[config.mk]
export PLATFORM = ihp-sg13g2
export DESIGN_NAME = alu_mc
export DESIGN_NICKNAME = d
export VERILOG_FILES = /design/src/rtl/alu_mc_pkg.sv /design/src/rtl/alu_mul_iter.sv /design/src/rtl/alu_mc.sv
export SDC_FILE = /design/constraint.sdc
export NUM_CORES = 1
export LEC_CHECK = 0
export BUFFER_PORTS_ARGS = -buffer_cell sg13g2_buf_2
export CORE_UTILIZATION = 69
export CTS_BUF_LIST = sg13g2_buf_4
export DETAILED_ROUTE_END_ITERATION = 10
export PLACE_DENSITY = 0.95
export SLEW_MARGIN = 20
export SYNTH_ARGS = -nofsm -noshare
export SYNTH_HDL_FRONTEND = slang
export SYNTH_SLANG_ARGS = --single-unit
[constraint.sdc]
create_clock -name clk -period 4.51 [get_ports clk]
set_input_delay 0.451 -clock clk [delete_from_list [all_inputs] [get_ports clk]]
set_output_delay 0.451 -clock clk [all_outputs]
set_load 0.01 [all_outputs]
[src/rtl/alu_mc_pkg.sv]
// Shared types for the multi-cycle ALU: opcodes, controller states and the flag bundle.
package alu_mc_pkg;

  typedef enum logic [3:0] {
    OP_AND  = 4'b0000,
    OP_OR   = 4'b0001,
    OP_ADD  = 4'b0010,
    OP_SUB  = 4'b0011,
    OP_SLL  = 4'b0100,
    OP_SRL  = 4'b0101,
    OP_SRA  = 4'b0110,
    OP_SLT  = 4'b0111,
    OP_MUL  = 4'b1000,
    OP_XOR  = 4'b1001,
    OP_SLTU = 4'b1010,
    OP_MULH = 4'b1011
  } op_t;

  typedef enum logic {
    IDLE,
    MUL
  } state_t;

  typedef struct packed {
    logic carry;
    logic zero;
    logic neg;
    logic ovf;
  } flags_t;

endpackage

[src/rtl/alu_mul_iter.sv]
// Iterative shift-add unsigned multiplier: one partial-product add per cycle while run is high.
module alu_mul_iter #(
  parameter int WIDTH = 8
) (
  input  logic               clk,
  input  logic               rst,
  input  logic               start,
  input  logic               run,
  input  logic [WIDTH-1:0]   a,
  input  logic [WIDTH-1:0]   b,
  output logic               done,
  output logic [2*WIDTH-1:0] product
);

  localparam int CNT_W = $clog2(WIDTH);

  logic [2*WIDTH-1:0] mcand_q;
  logic [2*WIDTH-1:0] acc_q;
  logic [2*WIDTH-1:0] acc_next;
  logic [WIDTH-1:0]   mplier_q;
  logic [CNT_W-1:0]   cnt_q;

  assign acc_next = acc_q + (mplier_q[0] ? mcand_q : '0);
  // product is taken from the adder so the final iteration's sum is usable on the done cycle
  assign product  = acc_next;
  assign done     = run && (cnt_q == '0);

  always_ff @(posedge clk) begin
    if (rst) begin
      mcand_q  <= '0;
      acc_q    <= '0;
      mplier_q <= '0;
      cnt_q    <= '0;
    end else if (start) begin
      mcand_q  <= {{WIDTH{1'b0}}, a};
      acc_q    <= '0;
      mplier_q <= b;
      cnt_q    <= CNT_W'(WIDTH - 1);
    end else if (run) begin
      acc_q    <= acc_next;
      mcand_q  <= mcand_q << 1;
      mplier_q <= mplier_q >> 1;
      cnt_q    <= cnt_q - 1'b1;
    end
  end

endmodule

[src/rtl/alu_mc.sv]
// Multi-cycle ALU: registered result/flags behind valid/ready, single-cycle ops plus iterative MUL/MULH.
module alu_mc
  import alu_mc_pkg::*;
#(
  parameter int WIDTH   = 8,
  parameter int SHIFT_W = $clog2(WIDTH)
) (
  input  logic             clk,
  input  logic             rst,
  input  logic             in_valid,
  output logic             in_ready,
  input  logic [3:0]       op,
  input  logic [WIDTH-1:0] a,
  input  logic [WIDTH-1:0] b,
  output logic             out_valid,
  input  logic             out_ready,
  output logic [WIDTH-1:0] result,
  output logic             carry,
  output logic             zero,
  output logic             neg,
  output logic             ovf,
  output logic             busy
);

  state_t             state_q, state_d;
  logic               out_valid_q;
  logic [WIDTH-1:0]   result_q;
  flags_t             flags_q;
  logic               mulh_q;

  logic               accept, is_mul, mul_start, mul_done;
  logic [2*WIDTH-1:0] product;
  logic [WIDTH-1:0]   alu_res, mul_res;
  flags_t             alu_flg, mul_flg;
  logic [WIDTH:0]     sum_w, diff_w;
  logic [SHIFT_W-1:0] shamt;
  logic               shamt_big;

  assign in_ready  = (state_q == IDLE) && (!out_valid_q || out_ready);
  assign busy      = (state_q == MUL);
  assign accept    = in_valid && in_ready;
  assign is_mul    = (op == OP_MUL) || (op == OP_MULH);
  assign mul_start = accept && is_mul;

  assign out_valid = out_valid_q;
  assign result    = result_q;
  assign carry     = flags_q.carry;
  assign zero      = flags_q.zero;
  assign neg       = flags_q.neg;
  assign ovf       = flags_q.ovf;

  alu_mul_iter #(.WIDTH(WIDTH)) u_mul (
    .clk     (clk),
    .rst     (rst),
    .start   (mul_start),
    .run     (busy),
    .a       (a),
    .b       (b),
    .done    (mul_done),
    .product (product)
  );

  assign shamt = b[SHIFT_W-1:0];

  always_comb begin
    alu_res   = '0;
    alu_flg   = '0;
    sum_w     = {1'b0, a} + {1'b0, b};
    diff_w    = {1'b0, a} - {1'b0, b};
    shamt_big = (int'(shamt) >= WIDTH);
    case (op)
      OP_AND:  alu_res = a & b;
      OP_OR:   alu_res = a | b;
      OP_XOR:  alu_res = a ^ b;
      OP_ADD: begin
        alu_res       = sum_w[WIDTH-1:0];
        alu_flg.carry = sum_w[WIDTH];
        alu_flg.ovf   = (a[WIDTH-1] == b[WIDTH-1]) && (sum_w[WIDTH-1] != a[WIDTH-1]);
      end
      OP_SUB: begin
        // the extra MSB of the widened difference is exactly the unsigned borrow
        alu_res       = diff_w[WIDTH-1:0];
        alu_flg.carry = diff_w[WIDTH];
        alu_flg.ovf   = (a[WIDTH-1] != b[WIDTH-1]) && (diff_w[WIDTH-1] != a[WIDTH-1]);
      end
      OP_SLL:  alu_res = shamt_big ? '0 : (a << shamt);
      OP_SRL:  alu_res = shamt_big ? '0 : (a >> shamt);
      OP_SRA:  alu_res = shamt_big ? {WIDTH{a[WIDTH-1]}} : WIDTH'($signed(a) >>> shamt);
      OP_SLT:  alu_res = WIDTH'($signed(a) < $signed(b));
      OP_SLTU: alu_res = WIDTH'(a < b);
      default: alu_res = '0;
    endcase
    alu_flg.zero = (alu_res == '0);
    alu_flg.neg  = alu_res[WIDTH-1];
  end

  always_comb begin
    mul_res       = mulh_q ? product[2*WIDTH-1:WIDTH] : product[WIDTH-1:0];
    mul_flg       = '0;
    mul_flg.carry = |product[2*WIDTH-1:WIDTH];
    mul_flg.zero  = (mul_res == '0);
    mul_flg.neg   = mul_res[WIDTH-1];
  end

  always_ff @(posedge clk) begin
    if (rst) state_q <= IDLE;
    else     state_q <= state_d;
  end

  always_comb begin
    state_d = state_q;
    case (state_q)
      IDLE:    if (mul_start) state_d = MUL;
      MUL:     if (mul_done)  state_d = IDLE;
      default: state_d = IDLE;
    endcase
  end

  always_ff @(posedge clk) begin
    if (rst) begin
      out_valid_q <= 1'b0;
      result_q    <= '0;
      flags_q     <= '0;
      mulh_q      <= 1'b0;
    end else if (accept) begin
      if (is_mul) begin
        out_valid_q <= 1'b0;
        mulh_q      <= (op == OP_MULH);
      end else begin
        out_valid_q <= 1'b1;
        result_q    <= alu_res;
        flags_q     <= alu_flg;
      end
    end else if (mul_done) begin
      out_valid_q <= 1'b1;
      result_q    <= mul_res;
      flags_q     <= mul_flg;
    end else if (out_valid_q && out_ready) begin
      out_valid_q <= 1'b0;
    end
  end

endmodule

==> out/results.txt, run 1 <==
HPWL after detailed placement -> 17.7 mm
Cell Pwr Density -> 110 nW/um^2
Most frequent cell after synthesis -> nor2_1
Initial antenna violation count -> 0
Most common library cells after synthesis -> nor2_1 (113), nand2_1 (90), a21oi_1 (84), o21ai_1 (73), buf_1 (58)
Mapped Avg Cell Area -> 12.2 um^2
Crit Path Category -> reg2reg
Final Wtd Congestion -> 0.532
RSZ-0062 raised after global routing -> false
Leakage -> 259 nW
Synth top area cells -> dfrbpq_1 (28%), nor2_1 (8.3%), a21oi_1 (7.7%), o21ai_1 (6.7%), nand2_1 (6.6%)
Hold Path Class -> reg2reg
Violated checks -> fanout limit
Top-area cell type share of the netlist area -> 0.284
Final core occ -> 0.763
Clock buffer count from CTS -> 17
Worst r2r path cells -> 12
Crit Path Max Fanout -> 7
Clock network power share -> 0.234
Chip height -> 154 um
Count of cells resized by post-cts repair -> 0
Clock Root Buffer -> buf_4
Flop pwr share -> 0.609
Max VDD drop -> 1.94 mV
Clk slew on worst S/H paths -> 40 ps
Vias in the first global route -> 5,628
Synth warn -> 1
Drt drc -> 0
Via-per-instance ratio -> 6.67
Max Fclk -> 384 MHz
Starting DRT DRC Count -> 653
Metal2 WL -> 11.1 mm
Final hold vios -> 0
Fin. max-slew vios -> 0
Net Sw Frac -> 0.221
Total iterations of the first detailed-routing run -> 7
First-pass GRT wire length -> 35.8 mm
Well-Tap Cells -> 0
Status -> finished with violations
Setup_tns -> 0 ps
Max-fanout violation count -> 1
Crit end category -> flop
Metal4 Wirelength -> 2.52 mm
Final setup fails -> 0
Total track usage -> 0.127
Clk buf depth -> 2
Int Power -> 0.000908 W
Data arrival, critical path -> 2760 ps
Post-synth cell types -> 34
Post-Synthesis Cells -> 809
Port bufs -> 38
Clock sink total -> 57
Sequential share of the synthesized area -> 0.284
Flops & latches, synth -> 57
Final wirelength -> 21.9 mm
Worst-Margin Slew -> 403 ps
Max-cap violations -> 0
Worst hold stages -> 2
CTS tree -> built
Final critical-path required period -> 2600 ps
Rows -> 31
Wirelength per Cell -> 24.2 um
Antenna Cells -> 0
Routed via count -> 6,039
Clock latency on the worst-skew pair -> 280 ps
Fin crit share -> 0.578
CTS H-tree depth -> 4
Metal3 Wirelength -> 8.32 mm
Top_reg_cell synth -> dfrbpq_1
Final net count -> 925
Logic pwr share -> 0.158
Worst EP required -> 4660 ps
Crit start category -> flop
Synthesized area -> 9850 um^2
Worst setup skew after layout -> 7.20 ps
Relative slew slack -> 0.839
Largest net degree at the start of global routing -> 17
Top Layer Used -> Metal5
Initial Utilization -> 0.706
Die ar. -> 23,900 um^2
Net Sw Power -> 0.000257 W
Final ANT Viol Nets -> 0
Largest area contributor in the netlist -> dfrbpq_1
Post-CTS setup buffers -> 0
Hold_buf cts -> 0
Layout area overhead -> 7.99%
Share of layout cells above drive strength 1 -> 0.0662
I/O pin total -> 39
Core Region -> 13,900 um^2
GRT overflow -> 0
Die Span X -> 154 um
metal layers:
metal   GRT usage  vias up
Metal1          -     2935
Metal4    0.00729        8
Metal2      0.358     2653
Metal3      0.168      443
Metal5          0        -
metrics by stage:
step                      setup slack, ps  cell area [um^2]  total power, W  hold slack, ps  cells
after floorplan                      2470             10300        0.000844             278    865
after global placement               2090             10400        0.000887             278    882
after global routing                 1680             10600         0.00121             302    906
after CTS                            1940             10600         0.00117             291    906
after detailed placement             1970             10400        0.000895             280    882
final                                1910             10600         0.00117             294    906
final timing paths:
check / start / endpoint / slack [ps]
min: carry$_SDFFE_PP0P_ / carry$_SDFFE_PP0P_ / 290
min reg2reg: carry$_SDFFE_PP0P_ / carry$_SDFFE_PP0P_ / 290
max reg2reg: u_mul.mplier_q[0]$_SDFFE_PP0P_ / carry$_SDFFE_PP0P_ / 1910
max: u_mul.mplier_q[0]$_SDFFE_PP0P_ / carry$_SDFFE_PP0P_ / 1910
kinds of logic (layout without fill, tap and decap cells):
family	Yosys count	count (layout)	share of synthesized area
simple gates	351	351	0.294
xor+xnor	56	56	0.0825
buf+inv	111	152	0.0857
compound gates	220	220	0.225
mux	13	13	0.0280
other cells	1	57	0.000737
flops	57	57	0.284
cell usage in the layout (no fill, tap or decap):
cell	n
nor4_1	8
buf_2	38
or2_1	7
or3_1	1
mux2_1	11
buf_4	17
tiehi	57
a221oi_1	22
a21oi_1	84
a21oi_2	2
nand2b_1	15
and3_1	1
nand3b_1	6
xnor2_1	41
inv_2	2
xor2_1	15
and4_1	1
mux4_1	2
o21ai_1	73
inv_1	39
a22oi_1	27
nand2_1	90
nor2b_1	18
nor2_1	113
or4_1	2
nor4_2	1
nor3_1	28
and2_1	26
nand3_1	28
a21o_1	12
dfrbpq_1	57
buf_1	56
nand4_1	6
state kept, by name, summed over array words and instances, names as in the netlist:
signal / flops
u_mul.acc_q: 16
u_mul.mcand_q: 16
result: 8
u_mul.mplier_q: 8
u_mul.cnt_q: 3
busy: 1
carry: 1
mulh_q: 1
out_valid: 1
ovf: 1
zero: 1
worst max-delay path, cell delays in order, from the launching register on:
cell,delay [ps]
dfrbpq_1,270
buf_1,210
inv_2,100
a221oi_1,380
o21ai_1,120
a221oi_1,320
o21ai_1,130
a221oi_1,230
xnor2_1,160
nor4_1,180
nand2_1,80
nor3_1,190
o21ai_1,100
power groups by stage:
| stage | Sequential (W) | Combinational (W) | Clock [W] |
|---|---|---|---|
| floorplan | 0.000715 | 0.000129 | 0 |
| global placement | 0.000716 | 0.000171 | 0 |
| detailed placement | 0.000717 | 0.000178 | 0 |
| CTS | 0.000709 | 0.000178 | 0.000279 |
| global route | 0.000710 | 0.000202 | 0.000301 |
| finish | 0.000709 | 0.000184 | 0.000272 |
layout make-up:
cell class / count / area (um^2)
Clock buffer: 17 / 247
Clock inverter: 7 / 38.1
Fill cell: 638 / 3310
Inverter: 34 / 189
Multi-Input combinational cell: 640 / 6210
Sequential cell: 57 / 2790
Tie cell: 57 / 414
Timing Repair Buffer: 94 / 751
(Power assumes the default switching activity.)
==> run 2, diff against run 1 <==
--- a/config.mk
+++ b/config.mk
@@ -6,10 +6,10 @@
 export NUM_CORES = 1
 export LEC_CHECK = 0
 export BUFFER_PORTS_ARGS = -buffer_cell sg13g2_buf_2
-export CORE_UTILIZATION = 69
+export CORE_UTILIZATION = 64
 export CTS_BUF_LIST = sg13g2_buf_4
 export DETAILED_ROUTE_END_ITERATION = 10
-export PLACE_DENSITY = 0.95
+export PLACE_DENSITY = 0.9
 export SLEW_MARGIN = 20
 export SYNTH_ARGS = -nofsm -noshare
 export SYNTH_HDL_FRONTEND = slang
==> constraint.sdc (replaced) <==
create_clock -name clk -period 2.4 [get_ports clk]
set_input_delay 0.24 -clock clk [delete_from_list [all_inputs] [get_ports clk]]
set_output_delay 0.24 -clock clk [all_outputs]
set_load 0.01 [all_outputs]
==> out/results.txt, run 2 (synthesized netlist as in run 1, its figures left out) <==
Violated checks -> fanout limit
Crit Path Category -> reg2reg
Hold_buf cts -> 0
Reg-to-reg setup timing slack -> 210 ps
Max Fclk -> 456 MHz
Relative slew slack -> 0.837
Initial Utilization -> 0.660
Setup_tns -> 0 ps
Via-per-instance ratio -> 6.70
Worst EP required -> 2570 ps
Status -> finished with violations
Largest net degree at the start of global routing -> 17
Chip height -> 159 um
Crit start category -> flop
Final ANT Viol Nets -> 0
Share of layout cells above drive strength 1 -> 0.0703
Reg2reg start -> u_mul.mplier_q[0]$_SDFFE_PP0P_
Layout area overhead -> 8.44%
I/O pin total -> 39
Final hold vios -> 0
Worst-Margin Slew -> 408 ps
Antenna Cells -> 0
Commonest cells after routing, fill and taps aside -> nor2_1 (113), nand2_1 (90), a21oi_1 (84)
Clock Root Buffer -> buf_4
Clk slew on worst S/H paths -> 40 ps
Drt drc -> 0
Core Region -> 14,900 um^2
Placed insts -> 881
Total iterations of the first detailed-routing run -> 4
Final core occ -> 0.716
Final critical-path required period -> 2190 ps
Fill cell count -> 738
Most common cell after layout, fill and taps aside -> nor2_1
Setup WS post-layout -> 209 ps
Max-cap violations -> 0
Well-Tap Cells -> 0
CTS H-tree depth -> 4
Pre-CTS WS -> 151 ps
Initial antenna violation count -> 0
Non-Filler Instances -> 911
Vias in the first global route -> 5,623
Starting DRT DRC Count -> 638
Fin crit share -> 0.913
Clk buf depth -> 2
Clock latency on the worst-skew pair -> 290 ps
Sequential Area -> 2790 um^2
Fin. max-slew vios -> 0
R2r endpoint -> carry$_SDFFE_PP0P_
RSZ-0062 raised after global routing -> false
Final setup fails -> 0
Cell Pwr Density -> 205 nW/um^2
Data arrival, critical path -> 2360 ps
Multi-input gate area -> 6210 um^2
Clock sink total -> 57
Leakage -> 313 nW
Wirelength per Cell -> 23.7 um
Rows -> 32
Total track usage -> 0.114
Port bufs -> 38
Die ar. -> 25,300 um^2
HP Start -> rst
Final Wtd Congestion -> 0.535
Worst r2r path cells -> 12
HPWL after detailed placement -> 17.0 mm
Final net count -> 930
Metal4 Wirelength -> 2.38 mm
Hold Path Class -> in2reg
WHS Endpoint -> result[1]$_SDFFE_PP0P_
First-pass GRT wire length -> 34.5 mm
Metal3 Wirelength -> 8.34 mm
Worst setup skew after layout -> 8.31 ps
CTS tree -> built
Crit Path Max Fanout -> 7
Routed via count -> 6,105
Clock buffer count from CTS -> 17
Die Span X -> 159 um
Crit end category -> flop
Top flop regs -> u_mul.acc_q: 16 flops, u_mul.mcand_q: 16 flops
Final wirelength -> 21.6 mm
Max VDD drop -> 3.05 mV
Max-fanout violation count -> 1
Metal2 WL -> 10.8 mm
GRT overflow -> 0
Worst hold stages -> 2
==> run 2: power by group <==
group | switching (W) | internal [W] | total (W)
sequential | 0.0000155 | 0.00132 | 0.00133
combinational | 0.000219 | 0.000124 | 0.000343
clock | 0.000252 | 0.000266 | 0.000517
==> run 2: area by class of cell <==
type                            count  share of cell area
Tie cell                           57              0.0387
Clock buffer                       17              0.0231
Inverter                           34              0.0177
Multi-Input combinational cell    640               0.581
Timing Repair Buffer               99              0.0742
Sequential cell                    57               0.261
Clock inverter                      7             0.00357
==> run 2: worst max-delay path by stage <==
stage | depth (start not counted) | start | endpoint | slack, ps
2_1_floorplan | 12 | b[0] | zero$_SDFFE_PP0P_ | 580
3_3_place_gp | 12 | u_mul.mplier_q[0]$_SDFFE_PP0P_ | result[6]$_SDFFE_PP0P_ | 320
3_5_place_dp | 12 | u_mul.mplier_q[0]$_SDFFE_PP0P_ | carry$_SDFFE_PP0P_ | 150
4_1_cts | 12 | u_mul.mplier_q[0]$_SDFFE_PP0P_ | carry$_SDFFE_PP0P_ | 130
5_1_grt | 12 | u_mul.mplier_q[0]$_SDFFE_PP0P_ | result[6]$_SDFFE_PP0P_ | 40
6_report | 12 | u_mul.mplier_q[0]$_SDFFE_PP0P_ | carry$_SDFFE_PP0P_ | 210
==> run 2: layer usage <==
metal   GRT usage  share of wire  vias up
Metal5          0        0.00032        -
Metal4     0.0115           0.11        2
Metal3      0.152           0.39      398
Metal2      0.313           0.50     2757
Metal1          -              -     2948
==> run 2: stage by stage <==
stage,area [um^2],total power (W),hold WS (ps)
after floorplan,10300,0.00159,278
after global placement,10300,0.00167,281
after detailed placement,10300,0.00168,288
after CTS,10600,0.00219,90.5
after global routing,10700,0.00227,90.4
final,10700,0.00219,102
==> run 2: worst max-delay path, cell delays in order (launching register included) <==
cell and delay (ps):
dfrbpq_1 240, buf_2 140, and2_1 110, a22oi_1 100, a21o_2 180, a21oi_2 110, o21ai_1 140, nand3_1 270
mux2_1 210, nand4_1 210, xor2_1 170, nor3_1 130, o21ai_1 80
==> run 2: what timing repair did <==
| item | 4_1_cts | 5_1_grt |
|---|---|---|
| gates resized for setup | 0 | 1 |
| hold endpoints to repair | 0 | 0 |
| setup buffers | 0 | 6 |
| endpoints found under the setup margin | 0 | 5 |
==> run 3, diff against run 2 <==
--- a/config.mk
+++ b/config.mk
@@ -6,10 +6,10 @@
 export NUM_CORES = 1
 export LEC_CHECK = 0
 export BUFFER_PORTS_ARGS = -buffer_cell sg13g2_buf_2
-export CORE_UTILIZATION = 64
+export CORE_UTILIZATION = 48
 export CTS_BUF_LIST = sg13g2_buf_4
 export DETAILED_ROUTE_END_ITERATION = 10
-export PLACE_DENSITY = 0.9
+export PLACE_DENSITY = 0.72
 export SLEW_MARGIN = 20
 export SYNTH_ARGS = -nofsm -noshare
 export SYNTH_HDL_FRONTEND = slang
==> out/results.txt, run 3 (synthesized netlist as in run 1, its figures left out) <==
Status -> finished with violations
Violated checks -> fanout limit
Hold Path Class -> in2reg
Final critical-path required period -> 2220 ps
Final hold vios -> 0
Relative slew slack -> 0.850
First-pass GRT wire length -> 34.2 mm
Crit Path Category -> reg2reg
Leakage -> 608 nW
Largest net degree at the start of global routing -> 17
Hold_buf cts -> 0
Highest cell delay on the worst timing path -> 290 ps
Chip height -> 178 um
Clk buf depth -> 2
Logic pwr share -> 0.154
Routed via count -> 5,744
Max VDD drop -> 5.09 mV
Drt drc -> 0
Initial Utilization -> 0.494
Worst setup skew after layout -> 12.6 ps
Max Fclk -> 451 MHz
Fin. max-slew vios -> 0
Total track usage -> 0.0913
Fin crit share -> 0.924
CTS H-tree depth -> 4
Worst-Margin Slew -> 376 ps
Well-Tap Cells -> 0
Setup_tns -> 0 ps
Via-per-instance ratio -> 6.29
Antenna Cells -> 0
Max-fanout violation count -> 1
Final net count -> 932
Placed insts -> 887
Crit start category -> flop
I/O pin total -> 39
CP Buf/Inv Count -> 3
Initial antenna violation count -> 0
Non-Filler Instances -> 913
Layout area overhead -> 8.82%
Rows -> 37
Port bufs -> 38
Worst EP required -> 2560 ps
CTS tree -> built
Final wirelength -> 21.1 mm
Clock buffer count from CTS -> 17
Commonest cells after routing, fill and taps aside -> nor2_1 (113), nand2_1 (90), a21oi_1 (84)
Clock Root Buffer -> buf_4
Share of layout cells above drive strength 1 -> 0.0701
Final Wtd Congestion -> 0.531
Starting DRT DRC Count -> 336
Core Region -> 19,900 um^2
Crit end category -> flop
Die Span X -> 178 um
Crit-path slowest cell -> dfrbpq_1
Final setup fails -> 0
RSZ-0062 raised after global routing -> false
Cell Pwr Density -> 206 nW/um^2
CP cell instances -> buf_8 > buf_1 > buf_1 > and2_1 > nor2_1 > or2_1 > nor3_1 > o21ai_1 > a221oi_1 > xnor2_1 > nor4_1 > nand2_1 > nor3_1 > o21ai_1
Net Sw Power -> 0.000498 W
Vias in the first global route -> 5,644
Max-cap violations -> 0
Most common cell after layout, fill and taps aside -> nor2_1
Total iterations of the first detailed-routing run -> 4
Clock sink total -> 57
Fill cell count -> 1,207
Crit Path Max Fanout -> 8
Clock latency on the worst-skew pair -> 290 ps
Wirelength per Cell -> 23.1 um
Clk slew on worst S/H paths -> 50 ps
Die ar. -> 31,800 um^2
Data arrival, critical path -> 2380 ps
GRT overflow -> 0
Final ANT Viol Nets -> 0
HPWL after detailed placement -> 16.6 mm
Int Power -> 0.00171 W
Flop pwr share -> 0.604
Clock network power share -> 0.243
Top flop regs -> u_mul.acc_q: 16 flops, u_mul.mcand_q: 16 flops
Critical path's top delay family -> simple AND/OR/NAND/NOR gates
Reg-to-reg setup timing slack -> 180 ps
Net Sw Frac -> 0.226
-- run 3: timing repair --
item,CTS,global route
hold endpoints to repair,0,0
endpoints found under the setup margin,0,4
setup buffers,0,2
resized for setup,0,1
-- run 3: through the flow --
stage | total power (W) | cell area [um^2] | hold WS [ps] | util | setup WS (ps)
2_1_floorplan | 0.00159 | 10300 | 278 | - | 575
3_3_place_gp | 0.00168 | 10400 | 284 | 0.522 | 181
3_5_place_dp | 0.00168 | 10400 | 286 | 0.522 | 175
4_1_cts | 0.00221 | 10700 | 121 | 0.536 | 166
5_1_grt | 0.00230 | 10700 | 120 | 0.538 | 5.60
6_report | 0.00221 | 10700 | 141 | 0.538 | 183
-- run 3: routing by layer --
metal,wire (um),up-vias,track usage
Metal1,-,2949,-
Metal2,10700,2600,0.230
Metal3,9160,191,0.142
Metal4,1230,4,0.00285
Metal5,8,-,0
-- run 3: power groups by stage --
| stage | clock network (W) | logic, W | registers [W] |
|---|---|---|---|
| 2_1_floorplan | 0 | 0.000242 | 0.00134 |
| 3_3_place_gp | 0 | 0.000331 | 0.00135 |
| 3_5_place_dp | 0 | 0.000332 | 0.00135 |
| 4_1_cts | 0.000549 | 0.000334 | 0.00133 |
| 5_1_grt | 0.000588 | 0.000377 | 0.00133 |
| 6_report | 0.000535 | 0.000339 | 0.00133 |
-- run 3: path summary, 6_finish.rpt --
check,from,to,depth (start not counted)
min reg2reg,result[1]$_SDFFE_PP0P_,result[1]$_SDFFE_PP0P_,2
max reg2reg,u_mul.mplier_q[0]$_SDFFE_PP0P_,carry$_SDFFE_PP0P_,14
min,rst,result[7]$_SDFFE_PP0P_,2
max,u_mul.mplier_q[0]$_SDFFE_PP0P_,carry$_SDFFE_PP0P_,14
-- run 3: cell type report --
| class | instances | area [um^2] | area share |
|---|---|---|---|
| Multi-Input combinational cell | 640 | 6220 | 0.580 |
| Sequential cell | 57 | 2790 | 0.260 |
| Timing Repair Buffer | 101 | 822 | 0.0767 |
| Tie cell | 57 | 414 | 0.0386 |
| Clock buffer | 17 | 247 | 0.0230 |
| Inverter | 34 | 189 | 0.0176 |
| Clock inverter | 7 | 38.1 | 0.00355 |
